$ cat config.mk
export PLATFORM = asap7
export DESIGN_NAME = dmem_arbiter
export DESIGN_NICKNAME = d
export VERILOG_FILES = /design/src/rtl/dmem_arb_pkg.sv /design/src/rtl/dmem_rr_arb.sv /design/src/rtl/dmem_arbiter.sv
export SDC_FILE = /design/constraint.sdc
export NUM_CORES = 1
export LEC_CHECK = 0
export ABC_AREA = 1
export BUFFER_PORTS_ARGS = -buffer_cell BUFx2_ASAP7_75t_R
export CORE_UTILIZATION = 40
export CORNER = BC
export CTS_BUF_LIST = BUFx16f_ASAP7_75t_R
export CTS_CLUSTER_SIZE = 10
export DETAILED_ROUTE_END_ITERATION = 8
export PLACE_DENSITY = 0.8
export SLEW_MARGIN = 20
export SYNTH_ARGS = -nofsm -noshare
export SYNTH_HDL_FRONTEND = slang
export SYNTH_SLANG_ARGS = --single-unit
$ cat constraint.sdc
# times in ps, capacitances in fF
create_clock -name clock -period 710 [get_ports clock]
set_clock_uncertainty 10 [all_clocks]
set_input_delay 142 -clock clock [delete_from_list [all_inputs] [get_ports clock]]
set_output_delay 142 -clock clock [all_outputs]
set_load 1 [all_outputs]
$ cat src/rtl/dmem_arb_pkg.sv
// Shared types and constants for the two-port data-memory arbiter.
package dmem_arb_pkg;

    typedef enum logic [1:0] {
        IDLE    = 2'd0,
        ACCESS  = 2'd1,
        RESPOND = 2'd2
    } state_t;

    localparam logic PORT_PIPE     = 1'b0;
    localparam logic PORT_DBG      = 1'b1;
    localparam int   ACCESS_BYTES  = 8;
    localparam int   MEM_BYTES_DEF = 64;

endpackage

$ cat src/rtl/dmem_rr_arb.sv
// Two-way grant logic: round-robin by default, fixed port-0 priority when
// DMEM_ARB_FIXED_PRIO_EN is defined.
module dmem_rr_arb
    import dmem_arb_pkg::*;
(
    input  logic clock,
    input  logic reset,
    input  logic req0,
    input  logic req1,
    input  logic take,
    output logic grant0,
    output logic grant1,
    output logic grant_id
);

`ifdef DMEM_ARB_FIXED_PRIO_EN
    logic unused_clk_rst;
    assign unused_clk_rst = clock ^ reset;

    assign grant0 = take & req0;
    assign grant1 = take & req1 & !req0;
`else
    logic rr_last;

    // rr_last remembers the most recent winner; the other port wins the next tie
    always_ff @(posedge clock or posedge reset) begin
        if (reset)
            rr_last <= PORT_DBG;
        else if (grant0 | grant1)
            rr_last <= grant1;
    end

    assign grant0 = take & req0 & (!req1 | (rr_last == PORT_DBG));
    assign grant1 = take & req1 & (!req0 | (rr_last == PORT_PIPE));
`endif

    assign grant_id = grant1 ? PORT_DBG : PORT_PIPE;

endmodule

$ cat src/rtl/dmem_arbiter.sv
// Two-port arbiter/sequencer for the 64-byte data memory: IDLE -> ACCESS -> RESPOND.
// Optional macro DMEM_ARB_FIXED_PRIO_EN selects fixed port-0 priority on ties.
module dmem_arbiter
    import dmem_arb_pkg::*;
#(
    parameter int ADDR_W    = 64,
    parameter int DATA_W    = 64,
    parameter int MEM_BYTES = MEM_BYTES_DEF
) (
    input  logic              clock,
    input  logic              reset,
    input  logic              p0_req_valid,
    output logic              p0_req_ready,
    input  logic              p0_req_write,
    input  logic [ADDR_W-1:0] p0_req_addr,
    input  logic [DATA_W-1:0] p0_req_wdata,
    output logic              p0_rsp_valid,
    input  logic              p0_rsp_ready,
    output logic [DATA_W-1:0] p0_rsp_rdata,
    output logic              p0_rsp_err,
    input  logic              p1_req_valid,
    output logic              p1_req_ready,
    input  logic              p1_req_write,
    input  logic [ADDR_W-1:0] p1_req_addr,
    input  logic [DATA_W-1:0] p1_req_wdata,
    output logic              p1_rsp_valid,
    input  logic              p1_rsp_ready,
    output logic [DATA_W-1:0] p1_rsp_rdata,
    output logic              p1_rsp_err,
    output logic [ADDR_W-1:0] mem_addr,
    output logic [DATA_W-1:0] mem_wdata,
    output logic              mem_write,
    output logic              mem_read,
    input  logic [DATA_W-1:0] mem_rdata,
    output logic              busy
);

    localparam logic [ADDR_W-1:0] LAST_ADDR = ADDR_W'(MEM_BYTES - ACCESS_BYTES);

    state_t            state, state_next;
    logic [ADDR_W-1:0] addr_q;
    logic [DATA_W-1:0] wdata_q;
    logic [DATA_W-1:0] rdata_q;
    logic              write_q;
    logic              owner_q;
    logic              err_q;

    logic              take;
    logic              grant0, grant1, grant_id;
    logic [ADDR_W-1:0] win_addr;
    logic [DATA_W-1:0] win_wdata;
    logic              win_write;

    assign take = (state == IDLE) && !reset;

    dmem_rr_arb u_arb (
        .clock    (clock),
        .reset    (reset),
        .req0     (p0_req_valid),
        .req1     (p1_req_valid),
        .take     (take),
        .grant0   (grant0),
        .grant1   (grant1),
        .grant_id (grant_id)
    );

    assign win_addr  = grant_id ? p1_req_addr  : p0_req_addr;
    assign win_wdata = grant_id ? p1_req_wdata : p0_req_wdata;
    assign win_write = grant_id ? p1_req_write : p0_req_write;

    always_ff @(posedge clock or posedge reset) begin
        if (reset)
            state <= IDLE;
        else
            state <= state_next;
    end

    always_comb begin
        state_next   = state;
        mem_read     = 1'b0;
        mem_write    = 1'b0;
        p0_rsp_valid = 1'b0;
        p1_rsp_valid = 1'b0;
        case (state)
            IDLE: begin
                if (grant0 | grant1)
                    state_next = ACCESS;
            end
            ACCESS: begin
                mem_write  = write_q & !err_q;
                mem_read   = !write_q & !err_q;
                state_next = RESPOND;
            end
            RESPOND: begin
                p0_rsp_valid = (owner_q == PORT_PIPE);
                p1_rsp_valid = (owner_q == PORT_DBG);
                if (owner_q == PORT_DBG ? p1_rsp_ready : p0_rsp_ready)
                    state_next = IDLE;
            end
            default: state_next = IDLE;
        endcase
    end

    // Request capture at grant; read data captured at the end of the ACCESS cycle
    always_ff @(posedge clock or posedge reset) begin
        if (reset) begin
            addr_q  <= '0;
            wdata_q <= '0;
            write_q <= 1'b0;
            owner_q <= 1'b0;
            err_q   <= 1'b0;
            rdata_q <= '0;
        end else begin
            if (grant0 | grant1) begin
                addr_q  <= win_addr;
                wdata_q <= win_wdata;
                write_q <= win_write;
                owner_q <= grant_id;
                err_q   <= (win_addr > LAST_ADDR);
            end
            if (state == ACCESS)
                rdata_q <= mem_read ? mem_rdata : '0;
        end
    end

    assign p0_req_ready = grant0;
    assign p1_req_ready = grant1;
    assign mem_addr     = addr_q;
    assign mem_wdata    = wdata_q;
    assign busy         = (state != IDLE);

    assign p0_rsp_rdata = (owner_q == PORT_PIPE) ? rdata_q : '0;
    assign p1_rsp_rdata = (owner_q == PORT_DBG)  ? rdata_q : '0;
    assign p0_rsp_err   = (owner_q == PORT_PIPE) & err_q;
    assign p1_rsp_err   = (owner_q == PORT_DBG)  & err_q;

endmodule

# Yosys cells after proc, flatten, opt, wreduce, memory -nomap -nowiden
# Index checks and enable logic that the tools add are counted.
[classes]
n_lt_le_gt_ge = 1
eq_ne = 4
mux = 15
bitwise = 13
reduce_logical = 9
[ops]
columns = ["operator", "count"]
rows = [
  ["$mux 64", 5],
  ["$gt 64x6->1 const B", 1],
  ["$and 1x1->1", 8],
  ["$mux 1", 7],
  ["$pmux 2 s3", 1],
  ["$logic_not 1->1", 5],
  ["$mux 2", 2],
  ["$or 1x1->1", 3],
  ["$eq 2x1->1 const B", 1],
  ["$eq 2x2->1 const B", 1],
  ["$logic_not 2->1", 1],
  ["$ne 2x1->1 const B", 1],
  ["$ne 2x2->1 const B", 1],
  ["$not 1->1", 2],
  ["$reduce_and 2->1", 1],
  ["$reduce_bool 2->1", 1],
  ["$logic_and 1x1->1", 1],
]
[word_totals]
register_bits = 198
in_bits = 328
output_inout_bits = 265
elab_cells = 50

# Logic depth before layout (Yosys ltp)
# Gate-level depths: netlist (run 1).
[depth]
depth_word = 7
mapped_depth = 12
ltp_nobuf = 11

# Modules after synthesis
# From an unflattened synthesis (run 1), not the netlist that was laid out.
[hier_totals]
cells_unflattened = 1284
area_unflattened_um2 = 163.879
[modules_own_cells]
columns = ["module", "instances", "cells_each", "area_each_um2", "seq_area_each_um2"]
rows = [
  ["dmem_arbiter", 1, 1271, 162.407, 74.679],
  ["dmem_rr_arb", 1, 13, 1.473, 0.379],
]

# Least setup slack after synthesis (run 1)
# Ideal clock, no wire load.
[synth_path]
kind = "input to output"
startpoint = "input reset"
endpoint = "output p1_req_ready"
arrival_ps = 519.2
required_ps = 558.0
setup_slack_ps = 38.8
path_stages = 6
n_path_buf = 3
path_cell_list = "INVx2 -> NAND3x2 -> NOR2x2 -> BUFx3 -> BUFx3 -> BUFx3"
[synth_between]
elab_chain_len = 4
[synth_rtl]
columns = ["element", "line_no", "source"]
rows = [
  ["from (decl)", "dmem_arbiter.sv:11", "input logic reset,"],
  ["$logic_not 1->1 (no source line)", "-", ""],
  ["$logic_and 1x1->1", "dmem_arbiter.sv:54", "assign take = (state == IDLE) && !reset;"],
  ["$and 1x1->1 (2 in series)", "dmem_rr_arb.sv:34", "assign grant1 = take & req1 & (!req0 | (rr_last == PORT_PIPE));"],
  ["to (decl)", "dmem_arbiter.sv:22", "output logic p1_req_ready,"],
]
# Every way passes these cells.

# Worst setup path after layout (run 1)
[layout_path]
startpoint = "register owner_q"
endpoint = "output p0_rsp_rdata[45]"
[layout_between]
elab_chain_len = 1
[layout_rtl]
columns = ["element", "line_no", "source"]
rows = [
  ["from (decl)", "dmem_arbiter.sv:45", "logic owner_q;"],
  ["from (signal assigned)", "dmem_arbiter.sv:118", "owner_q <= grant_id;"],
  ["$mux 64", "dmem_arbiter.sv:132", "assign p0_rsp_rdata = (owner_q == PORT_PIPE) ? rdata_q : '0;"],
  ["to (decl)", "dmem_arbiter.sv:19", "output logic [DATA_W-1:0] p0_rsp_rdata,"],
]
# Every way passes these cells.

==> key figures, run 1 <==
Cells and area
  – Area growth from synthesis to layout: 35.20%
  – ANT cells: 0
  – FF+latch area: 75.06 sq um
  – Post-route cell area: 223.8 sq um
  – Final Core Density: 54.44%
  – Nets: 2,329
  – Fill count: 2,125
  – Count of non-filler cells in the finished layout: 2,164
  – Area of the multi-input gates: 74.30 sq um
  – Share of cells above drive strength 1: 35.50%

Pwr
  – Max IR drop VDD: 3.826 mV
  – Leak pwr: 106.2 nW
  – Power Density: 8591 mW/mm^2

Synth
  – Ys Warns: 1
  – Unique masters post-synth: 23
  – Synth area leaders: DFFASRHQNx1 (45%), NOR2x1 (12%), AO22x1 (10%)
  – Yosys top cell by area: DFFASRHQNx1
  – Share of the synthesized area in the top cell type: 45.34%
  – Post-synth ARST share: 100.0%
  – Mapped Avg Cell Area: 0.1311 sq um
  – Synthesized instance count: 1,263
  – Post-synthesis sequential area ratio: 45.34%
  – Post-synth top flop: DFFASRHQNx1
  – Flops & latches, synth: 198
  – Cell Area, Synth: 165.6 sq um

Routing
  – Vias post-DR: 14,280
  – ANT nets after route: 0
  – Via/cell ratio: 6.600
  – DR iter-0 viols: 331
  – DRC violations left: 0
  – WL/cell: 2.310 microns
  – WL final: 4.999 mm
  – TritonRoute pass-1 iters: 4

Timing
  – Worst slew pin tran: 289.5 ps
  – Maximum clock rate: 2.009 GHz
  – RSZ-0062 raised after global routing: false
  – Crit path time final: 497.8 ps
  – Slew headroom: 9.524%
  – Setup TNS Final: 0 ps
  – Final period utilization: 70.11%
  – Fin. max-slew vios: 0
  – Worst Hold Slack: 38.28 ps
  – Final hold vios: 0
  – Final setup vio count: 0

Placement
  – DP Area: 216.9 sq um
  – Dpl hpwl: 3.928 mm
  – Placed cells: 2,130
  – Routability congestion estimate: 0.5808
  – I/O Buffers: 592

Die
  – Die Span X: 22.34 microns
  – Initial core utilization: 40.27%
  – Die area: 499.3 sq um
  – DIE HEIGHT: 22.34 microns
  – Num rows: 75
  – Core area: 411.2 sq um
  – Num ports: 593

Global routing
  – Global route overflow: 0
  – Number of global-route vias before repair: 13,400
  – Tot GR Track Use: 11.92%
  – Global-route wire length before repair: 7.499 mm
  – Pin count of the biggest net entering global routing: 94

Setup path
  – Crit path DAT: 346 ps
  – Startpoint class of the critical path: flip-flop
  – Critical Path End Type: primary output
  – Worst Path Required: 558 ps
  – Crit Path Max Fanout: 46
  – Worst Setup Path Type: reg -> out
  – R2r setup slk: 255 ps

Clock network
  – Worst-Skew Late Latency: 50 ps
  – CTS Buf Count: 17
  – TritonCTS sink count: 198
  – Worst-path clk slew: 12 ps
  – CTS tree: done
  – Cts repair resizes: 0
  – CTS H-tree depth: 4
  – Maximum buffer depth of the clock tree: 2
  – Cts-stage hold buffer count: 0
  – Setup Buffers After CTS: 0
  – Root Driver: BUFx16f

Run status
  – Outcome: finished clean

Hold path
  – HP Class: reg -> reg

Flow run
  – Max Cap Violations: 0
==> worst max-delay path, cell delays in order (launching register included) <==
cell,delay (ps)
DFFASRHQNx1,97
INVx2,102
BUFx6f,41
NOR2x1,14
BUFx2,17
==> final cells by class <==
cell class,count,area share [%]
sequential,198,33.53
multi-input combinational,754,33.19
timing repair buffer,606,20.08
inverter,226,4.449
tie,198,3.869
clock buffer,17,2.436
tap,150,1.954
clock inverter,15,0.4885
==> Yosys cell counts, types with 5 or more instances <==
master	number
NAND3x1	8
NAND2x1	115
INVx1	225
BUFx3	6
AND3x1	6
BUFx2	77
NOR3x1	5
AO22x1	129
DFFASRHQNx1	198
OAI21x1	37
AO21x1	151
OR2x2	65
NOR2x1	222
==> layer usage <==
layer  global-route usage [%]  routed length [microns]  up-vias
M1                          -                        -     5243
M2                      25.47                     1643     7400
M3                      21.93                     2208     1324
M4                      6.795                      813      310
M5                      5.048                      327        4
M6                          0                        4        2
M7                          0                        0        -
==> flip-flops by register name (all words and copies together), names as in the netlist <==
signal,flops
owner_q,1
write_q,1
err_q,1
rdata_q,64
mem_addr,64
mem_wdata,64
state,2
u_arb.rr_last,1
==> per-stage QoR <==
step	total power [mW]	setup slack, ps
floorplan	1.238	38.82
global placement	1.499	203.2
detailed placement	1.507	221.3
CTS	1.914	208.0
global route	1.988	199.8
finish	1.923	212.2
==> cells by family after synthesis <==
family | after synthesis | synth area share (%)
and+or+nand+nor | 428 | 23.45
AOI/OAI and AO/OA | 326 | 21.43
other | 1 | 0.02642
DFF | 198 | 45.34
buffers and inverters | 310 | 9.758
==> placed cells by master (no fill, tap or decap), types with 5 or more instances in the layout <==
cell         synthesis  layout
BUFx2               77     592
BUFx6f               0       5
OAI21x1             37      37
INVx2                1       6
NAND2x1            115     115
AO22x1             129     129
TIEHIx1              1     198
NAND3x1              8       8
BUFx3                6       7
AO21x1             151     151
DFFASRHQNx1        198     198
NOR2x1             222     222
OR2x2               65      65
AND3x1               6       6
NOR3x1               5       5
BUFx16f              0      17
INVx1              225     225
==> path summary, 6_finish.rpt <==
| kind | startpoint | to | depth (start not counted) |
|---|---|---|---|
| worst max-delay path | owner_q | p0_rsp_rdata[45] | 4 |
| min in group asynchronous | reset | mem_addr[7] | 2 |
| worst max register to register | state[0] | err_q | 10 |
| worst min register to register | mem_wdata[34] | mem_wdata[34] | 2 |
| worst min-delay path | mem_wdata[34] | mem_wdata[34] | 2 |
| max in group asynchronous | reset | rdata_q[27] | 3 |
==> power breakdown <==
group	switching (mW)	internal, mW
clock	0.177	0.229
sequential	0.0822	0.571
combinational	0.462	0.402
Power figures use the tool's default switching activity.
==> inputs of run 2 (changes only) <==
Settings changed: ABC_AREA 1 to 0, PLACE_DENSITY 0.8 to 0.83.
Clock period 710 ps to 415 ps, I/O delays scaled along.
==> key figures, run 2 <==
Run status
  – Outcome: finished clean

Global routing
  – Global-route wire length before repair: 7.473 mm
  – Pin count of the biggest net entering global routing: 96
  – Number of global-route vias before repair: 13,410
  – Tot GR Track Use: 11.86%
  – Global route overflow: 0

Cells and area
  – Fill count: 2,034
  – Nets: 2,342
  – Most common cell after layout, fill and taps aside: BUFx2
  – Share of cells above drive strength 1: 48.54%
  – Most frequent cells in the layout: BUFx2 (592), INVx1 (328), DFFASRHQNx1 (198), TIEHIx1 (198), OA21x2 (135)
  – ANT cells: 0
  – Final Core Density: 54.98%
  – Post-route cell area: 221.8 sq um
  – Count of non-filler cells in the finished layout: 2,175
  – Area growth from synthesis to layout: 35.52%

Synth
  – Adder-cell share of the synthesized area: 0%
  – Mapped Avg Cell Area: 0.1291 sq um
  – Flops & latches, synth: 198
  – Yosys top cell by area: DFFASRHQNx1
  – Post-synth ARST share: 100.0%
  – Ys Warns: 1
  – Cell Area, Synth: 163.7 sq um
  – Share of the synthesized area in the top cell type: 45.85%
  – Post-synth top flop: DFFASRHQNx1
  – Commonest cells in the netlist: INVx1 (327), DFFASRHQNx1 (198), OA21x2 (135), NAND2x1 (131), OA211x2 (129)
  – Xor/xnor share of the synthesized area: 0%
  – Post-synthesis sequential area ratio: 45.85%
  – Complex-gate fraction of the synthesized area: 23.37%
  – Unique masters post-synth: 25
  – Synth area leaders: DFFASRHQNx1 (46%), OA211x2 (9.2%), INVx1 (8.7%)
  – Synthesized instance count: 1,268
  – Most common cell in the netlist: INVx1
  – Simple-gate portion of the synthesized area: 17.47%
  – Largest family of logic cells by synthesized area: compound AO/OA/AOI/OAI gates

Setup path
  – Startpoint class of the critical path: flip-flop
  – CP Buf/Inv Count: 2
  – R2r setup slk: 81 ps
  – Crit Path Max Fanout: 50
  – Worst Path Required: 322 ps
  – Worst Setup Path Type: reg -> out
  – Worst flop-to-flop path startpoint: state[1]
  – Crit path DAT: 264 ps
  – FF-to-FF End: mem_wdata[15]
  – Delay-heaviest family, CP: simple AND/OR/NAND/NOR gates
  – CP cell instances: NAND2x2 > OR2x2 > OR3x2 > INVx5 > BUFx2
  – Max incr delay on CP: 57 ps
  – Critical Path End Type: primary output
  – Slowest cell on crit path: DFFASRHQNx1
  – FF-to-FF path depth: 9

Die
  – Die Span X: 22.23 microns
  – Num rows: 74
  – Core area: 403.5 sq um
  – Num ports: 593
  – Initial core utilization: 40.57%
  – DIE HEIGHT: 22.23 microns
  – Die area: 494.2 sq um

Pwr
  – Leak pwr: 110.0 nW
  – Final Power: 3.573 mW
  – Switch share: 34.04%
  – Net Sw Power: 1.216 mW
  – Clock share of power: 19.4%
  – Flop pwr share: 33.2%
  – Comb power frac: 47.4%
  – Internal Power: 2.356 mW
  – Power Density: 16,100 mW/mm^2
  – Max IR drop VDD: 5.006 mV

Timing
  – Setup TNS Final: 0 ps
  – Slew headroom: 36.88%
  – Final setup vio count: 0
  – Maximum clock rate: 2.798 GHz
  – Fin. max-slew vios: 0
  – RSZ-0062 raised after global routing: false
  – Worst slew pin tran: 202.0 ps
  – Final period utilization: 86.13%
  – Crit path time final: 357.4 ps
  – Final hold vios: 0

Clock network
  – Maximum buffer depth of the clock tree: 2
  – CTS Buf Count: 17
  – Worst-Skew Late Latency: 50 ps
  – Setup Buffers After CTS: 0
  – TritonCTS sink count: 198
  – CTS tree: done
  – Cts repair resizes: 0
  – Cts-stage hold buffer count: 0
  – Root Driver: BUFx16f
  – CTS H-tree depth: 4
  – Worst-path clk slew: 12 ps

Routing
  – WL final: 4.952 mm
  – DRC violations left: 0
  – DR iter-0 viols: 446
  – ANT nets after route: 0
  – Via/cell ratio: 6.665
  – WL/cell: 2.277 microns
  – TritonRoute pass-1 iters: 4
  – Vias post-DR: 14,500

Placement
  – Routability congestion estimate: 0.6112
  – Placed cells: 2,143
  – I/O Buffers: 592
  – Dpl hpwl: 3.984 mm
  – DP Area: 215.3 sq um

Hold path
  – Hold EP: rdata_q[51]
  – Worst hold path depth: 2
  – HP Class: in -> reg
  – Hold Crit Start: mem_rdata[51]

Flow run
  – Max Cap Violations: 0
## run 2: kinds of logic (layout without fill, tap and decap cells)
group	after synthesis	in the layout
AO/OA/AOI/OAI	338	338
buffers and inverters	413	975
flip-flops	198	198
other	1	198
AND/OR/NAND/NOR	318	318
## run 2: per-layer routing
| metal | part of all wire, % | routed length [microns] | global-route usage (%) | vias up |
|---|---|---|---|---|
| M4 | 16 | 817 | 6.421 | 329 |
| M1 | - | - | - | 5327 |
| M6 | 0 | 0 | 0 | 0 |
| M2 | 33 | 1644 | 26.03 | 7414 |
| M7 | 0 | 0 | 0 | - |
| M3 | 43 | 2122 | 20.90 | 1424 |
| M5 | 7.4 | 368 | 5.837 | 2 |
## run 2: area by class of cell
| type | instances | area [sq um] | share of cell area [%] |
|---|---|---|---|
| Multi-Input combinational cell | 656 | 66.92 | 30.17 |
| Clock inverter | 15 | 1.094 | 0.4929 |
| Inverter | 328 | 14.45 | 6.513 |
| Sequential cell | 198 | 75.06 | 33.83 |
| Timing Repair Buffer | 615 | 45.90 | 20.69 |
| Clock buffer | 17 | 5.453 | 2.458 |
| Tie cell | 198 | 8.661 | 3.904 |
| Tap cell | 148 | 4.316 | 1.945 |
## run 2: power groups by stage
stage	registers, mW	clock network, mW	logic [mW]
3_5_place_dp	1.19	0	1.69
3_3_place_gp	1.19	0	1.66
5_1_grt	1.20	0.720	1.77
6_report	1.18	0.693	1.69
4_1_cts	1.18	0.701	1.70
2_1_floorplan	1.15	0	1.26
## run 2: worst max-delay path by stage
stage / start / depth (start not counted) / endpoint
final: state[1] / 5 / p0_req_ready
after CTS: state[0] / 5 / p0_req_ready
after detailed placement: reset / 9 / mem_wdata[15]
after floorplan: reset / 1 / u_arb.rr_last
after global routing: state[0] / 5 / p0_req_ready
after global placement: reset / 9 / mem_wdata[15]
## run 2: metrics by stage
stage | hold WS [ps] | worst slack [ps]
floorplan | 33.25 | 62.38
global placement | 34.39 | 84.01
detailed placement | 35.08 | 78.33
CTS | 28.82 | 63.97
global route | 31.93 | 49.43
finish | 34.16 | 57.57
==> inputs of run 3 (changes only) <==
Settings changed: BUFFER_PORTS_ARGS -buffer_cell BUFx2_ASAP7_75t_R to not set, CTS_CLUSTER_DIAMETER set to 25, DONT_BUFFER_PORTS set to 1, PLACE_DENSITY 0.83 to 0.69, REMOVE_ABC_BUFFERS set to 1.
==> key figures, run 3 (synthesized netlist as in run 2, its figures left out) <==
Run status
  – Outcome: finished clean

Timing
  – Crit path time final: 331.8 ps
  – RSZ-0062 raised after global routing: false
  – Slew headroom: 59.92%
  – Final setup vio count: 0
  – Maximum clock rate: 3.013 GHz
  – Worst Hold Slack: 21.12 ps
  – Fin. max-slew vios: 0
  – Final period utilization: 79.96%
  – Final hold vios: 0
  – Worst slew pin tran: 128.3 ps
  – Setup TNS Final: 0 ps

Setup path
  – Crit Path Max Fanout: 69
  – Startpoint class of the critical path: flip-flop
  – FF-to-FF path depth: 9
  – Critical Path End Type: flip-flop
  – Worst Path Required: 436 ps
  – Crit path DAT: 353 ps
  – Worst Setup Path Type: reg -> reg

Cells and area
  – Count of non-filler cells in the finished layout: 1,584
  – Nets: 1,752
  – Fill count: 1,985
  – Share of cells above drive strength 1: 27.23%
  – Area growth from synthesis to layout: 9.236%
  – Most common cell after layout, fill and taps aside: INVx1
  – ANT cells: 0
  – Final Core Density: 44.32%
  – Most frequent cells in the layout: INVx1 (330), DFFASRHQNx1 (198), TIEHIx1 (198), OA21x2 (135), NAND2x1 (130)

Routing
  – DRC violations left: 0
  – ANT nets after route: 0
  – Via/cell ratio: 7.581
  – Wl on M2: 1.447 mm
  – Vias post-DR: 12,010
  – DR iter-0 viols: 425
  – WL/cell: 2.874 microns
  – WL final: 4.552 mm
  – Routed wl M4: 770 microns
  – TritonRoute pass-1 iters: 4
  – Routed wl M3: 1.829 mm

Clock network
  – Worst-path clk slew: 15 ps
  – CTS H-tree depth: 4
  – Cts repair resizes: 0
  – Root Driver: BUFx16f
  – CTS tree: done
  – TritonCTS sink count: 198
  – Maximum buffer depth of the clock tree: 2
  – Cts-stage hold buffer count: 0
  – Worst-Skew Late Latency: 50 ps
  – Setup Buffers After CTS: 0
  – CTS Buf Count: 17

Pwr
  – Internal Power: 2.086 mW
  – Max IR drop VDD: 4.962 mV
  – Comb power frac: 41.7%
  – Clock share of power: 21.4%
  – Final Power: 3.189 mW
  – Flop pwr share: 37.0%
  – Switch share: 34.58%
  – Power Density: 17,830 mW/mm^2
  – Leak pwr: 80.89 nW
  – Net Sw Power: 1.103 mW

Global routing
  – Global-route wire length before repair: 6.588 mm
  – Pin count of the biggest net entering global routing: 76
  – Tot GR Track Use: 10.78%
  – Global route overflow: 0
  – Number of global-route vias before repair: 10,700

Die
  – Num ports: 593
  – DIE HEIGHT: 22.23 microns
  – Die area: 494.2 sq um
  – Initial core utilization: 40.57%
  – Num rows: 74
  – Die Span X: 22.23 microns
  – Core area: 403.5 sq um

Placement
  – Dpl hpwl: 3.592 mm
  – Placed cells: 1,552
  – Routability congestion estimate: 0.5850
  – I/O Buffers: 0

Hold path
  – HP Class: in -> async

Flow run
  – Max Cap Violations: 0
## run 3: cell count changes in the layout (fill, tap and decap cells not counted), sizes merged
cell,change
INV,-1
BUF,-590
## run 3: metal layers
| layer | up-vias | global-route usage, % | part of all wire [%] |
|---|---|---|---|
| M1 | 4146 | - | - |
| M2 | 6252 | 21.78 | 32 |
| M3 | 1208 | 17.72 | 40 |
| M5 | 0 | 7.470 | 11 |
| M7 | - | 0 | 0 |
| M6 | 0 | 0 | 0 |
| M4 | 403 | 7.405 | 17 |
## run 3: path summary, 6_finish.rpt
| kind | from | end | slack, ps |
|---|---|---|---|
| min reg2reg | u_arb.rr_last | u_arb.rr_last | 37 |
| max in group asynchronous | reset | mem_wdata[49] | 292 |
| min in group clock | mem_rdata[4] | rdata_q[4] | 22 |
| min | reset | mem_addr[18] | 21 |
| max | state[1] | mem_wdata[49] | 83 |
| max reg2reg | state[1] | mem_wdata[49] | 83 |
## run 3: critical path, stage by stage (launching register included)
cell and delay (ps):
DFFASRHQNx1 58, NAND2x2 12, OR2x2 29, OR3x2 35, INVx5 36, BUFx6f 37
NAND2x1 9, OA211x2 26, INVx1 7, OA21x2 16
## run 3: final cells by class
type | count | area, sq um | share of cell area (%)
Clock buffer | 17 | 5.453 | 3.049
Clock inverter | 14 | 0.9185 | 0.5137
Inverter | 328 | 14.43 | 8.072
Multi-Input combinational cell | 656 | 66.92 | 37.42
Sequential cell | 198 | 75.06 | 41.97
Tap cell | 148 | 4.316 | 2.413
Tie cell | 198 | 8.661 | 4.843
Timing Repair Buffer | 25 | 3.062 | 1.712
## run 3: power by group through the flow
stage                     Clock, mW  Sequential [mW]  Combinational (mW)
after floorplan                   0             1.23                1.24
after global placement            0             1.19                1.31
after detailed placement          0             1.18                1.33
after CTS                     0.690             1.18                1.33
after global routing          0.712             1.19                1.40
final                         0.682             1.18                1.33
## run 3: per-stage QoR
step	setup WS, ps	cell area (sq um)
after floorplan	-274.5	165.0
after global routing	72.86	178.8
after CTS	80.32	178.5
after global placement	93.52	172.1
after detailed placement	90.02	172.1
final	83.15	178.8
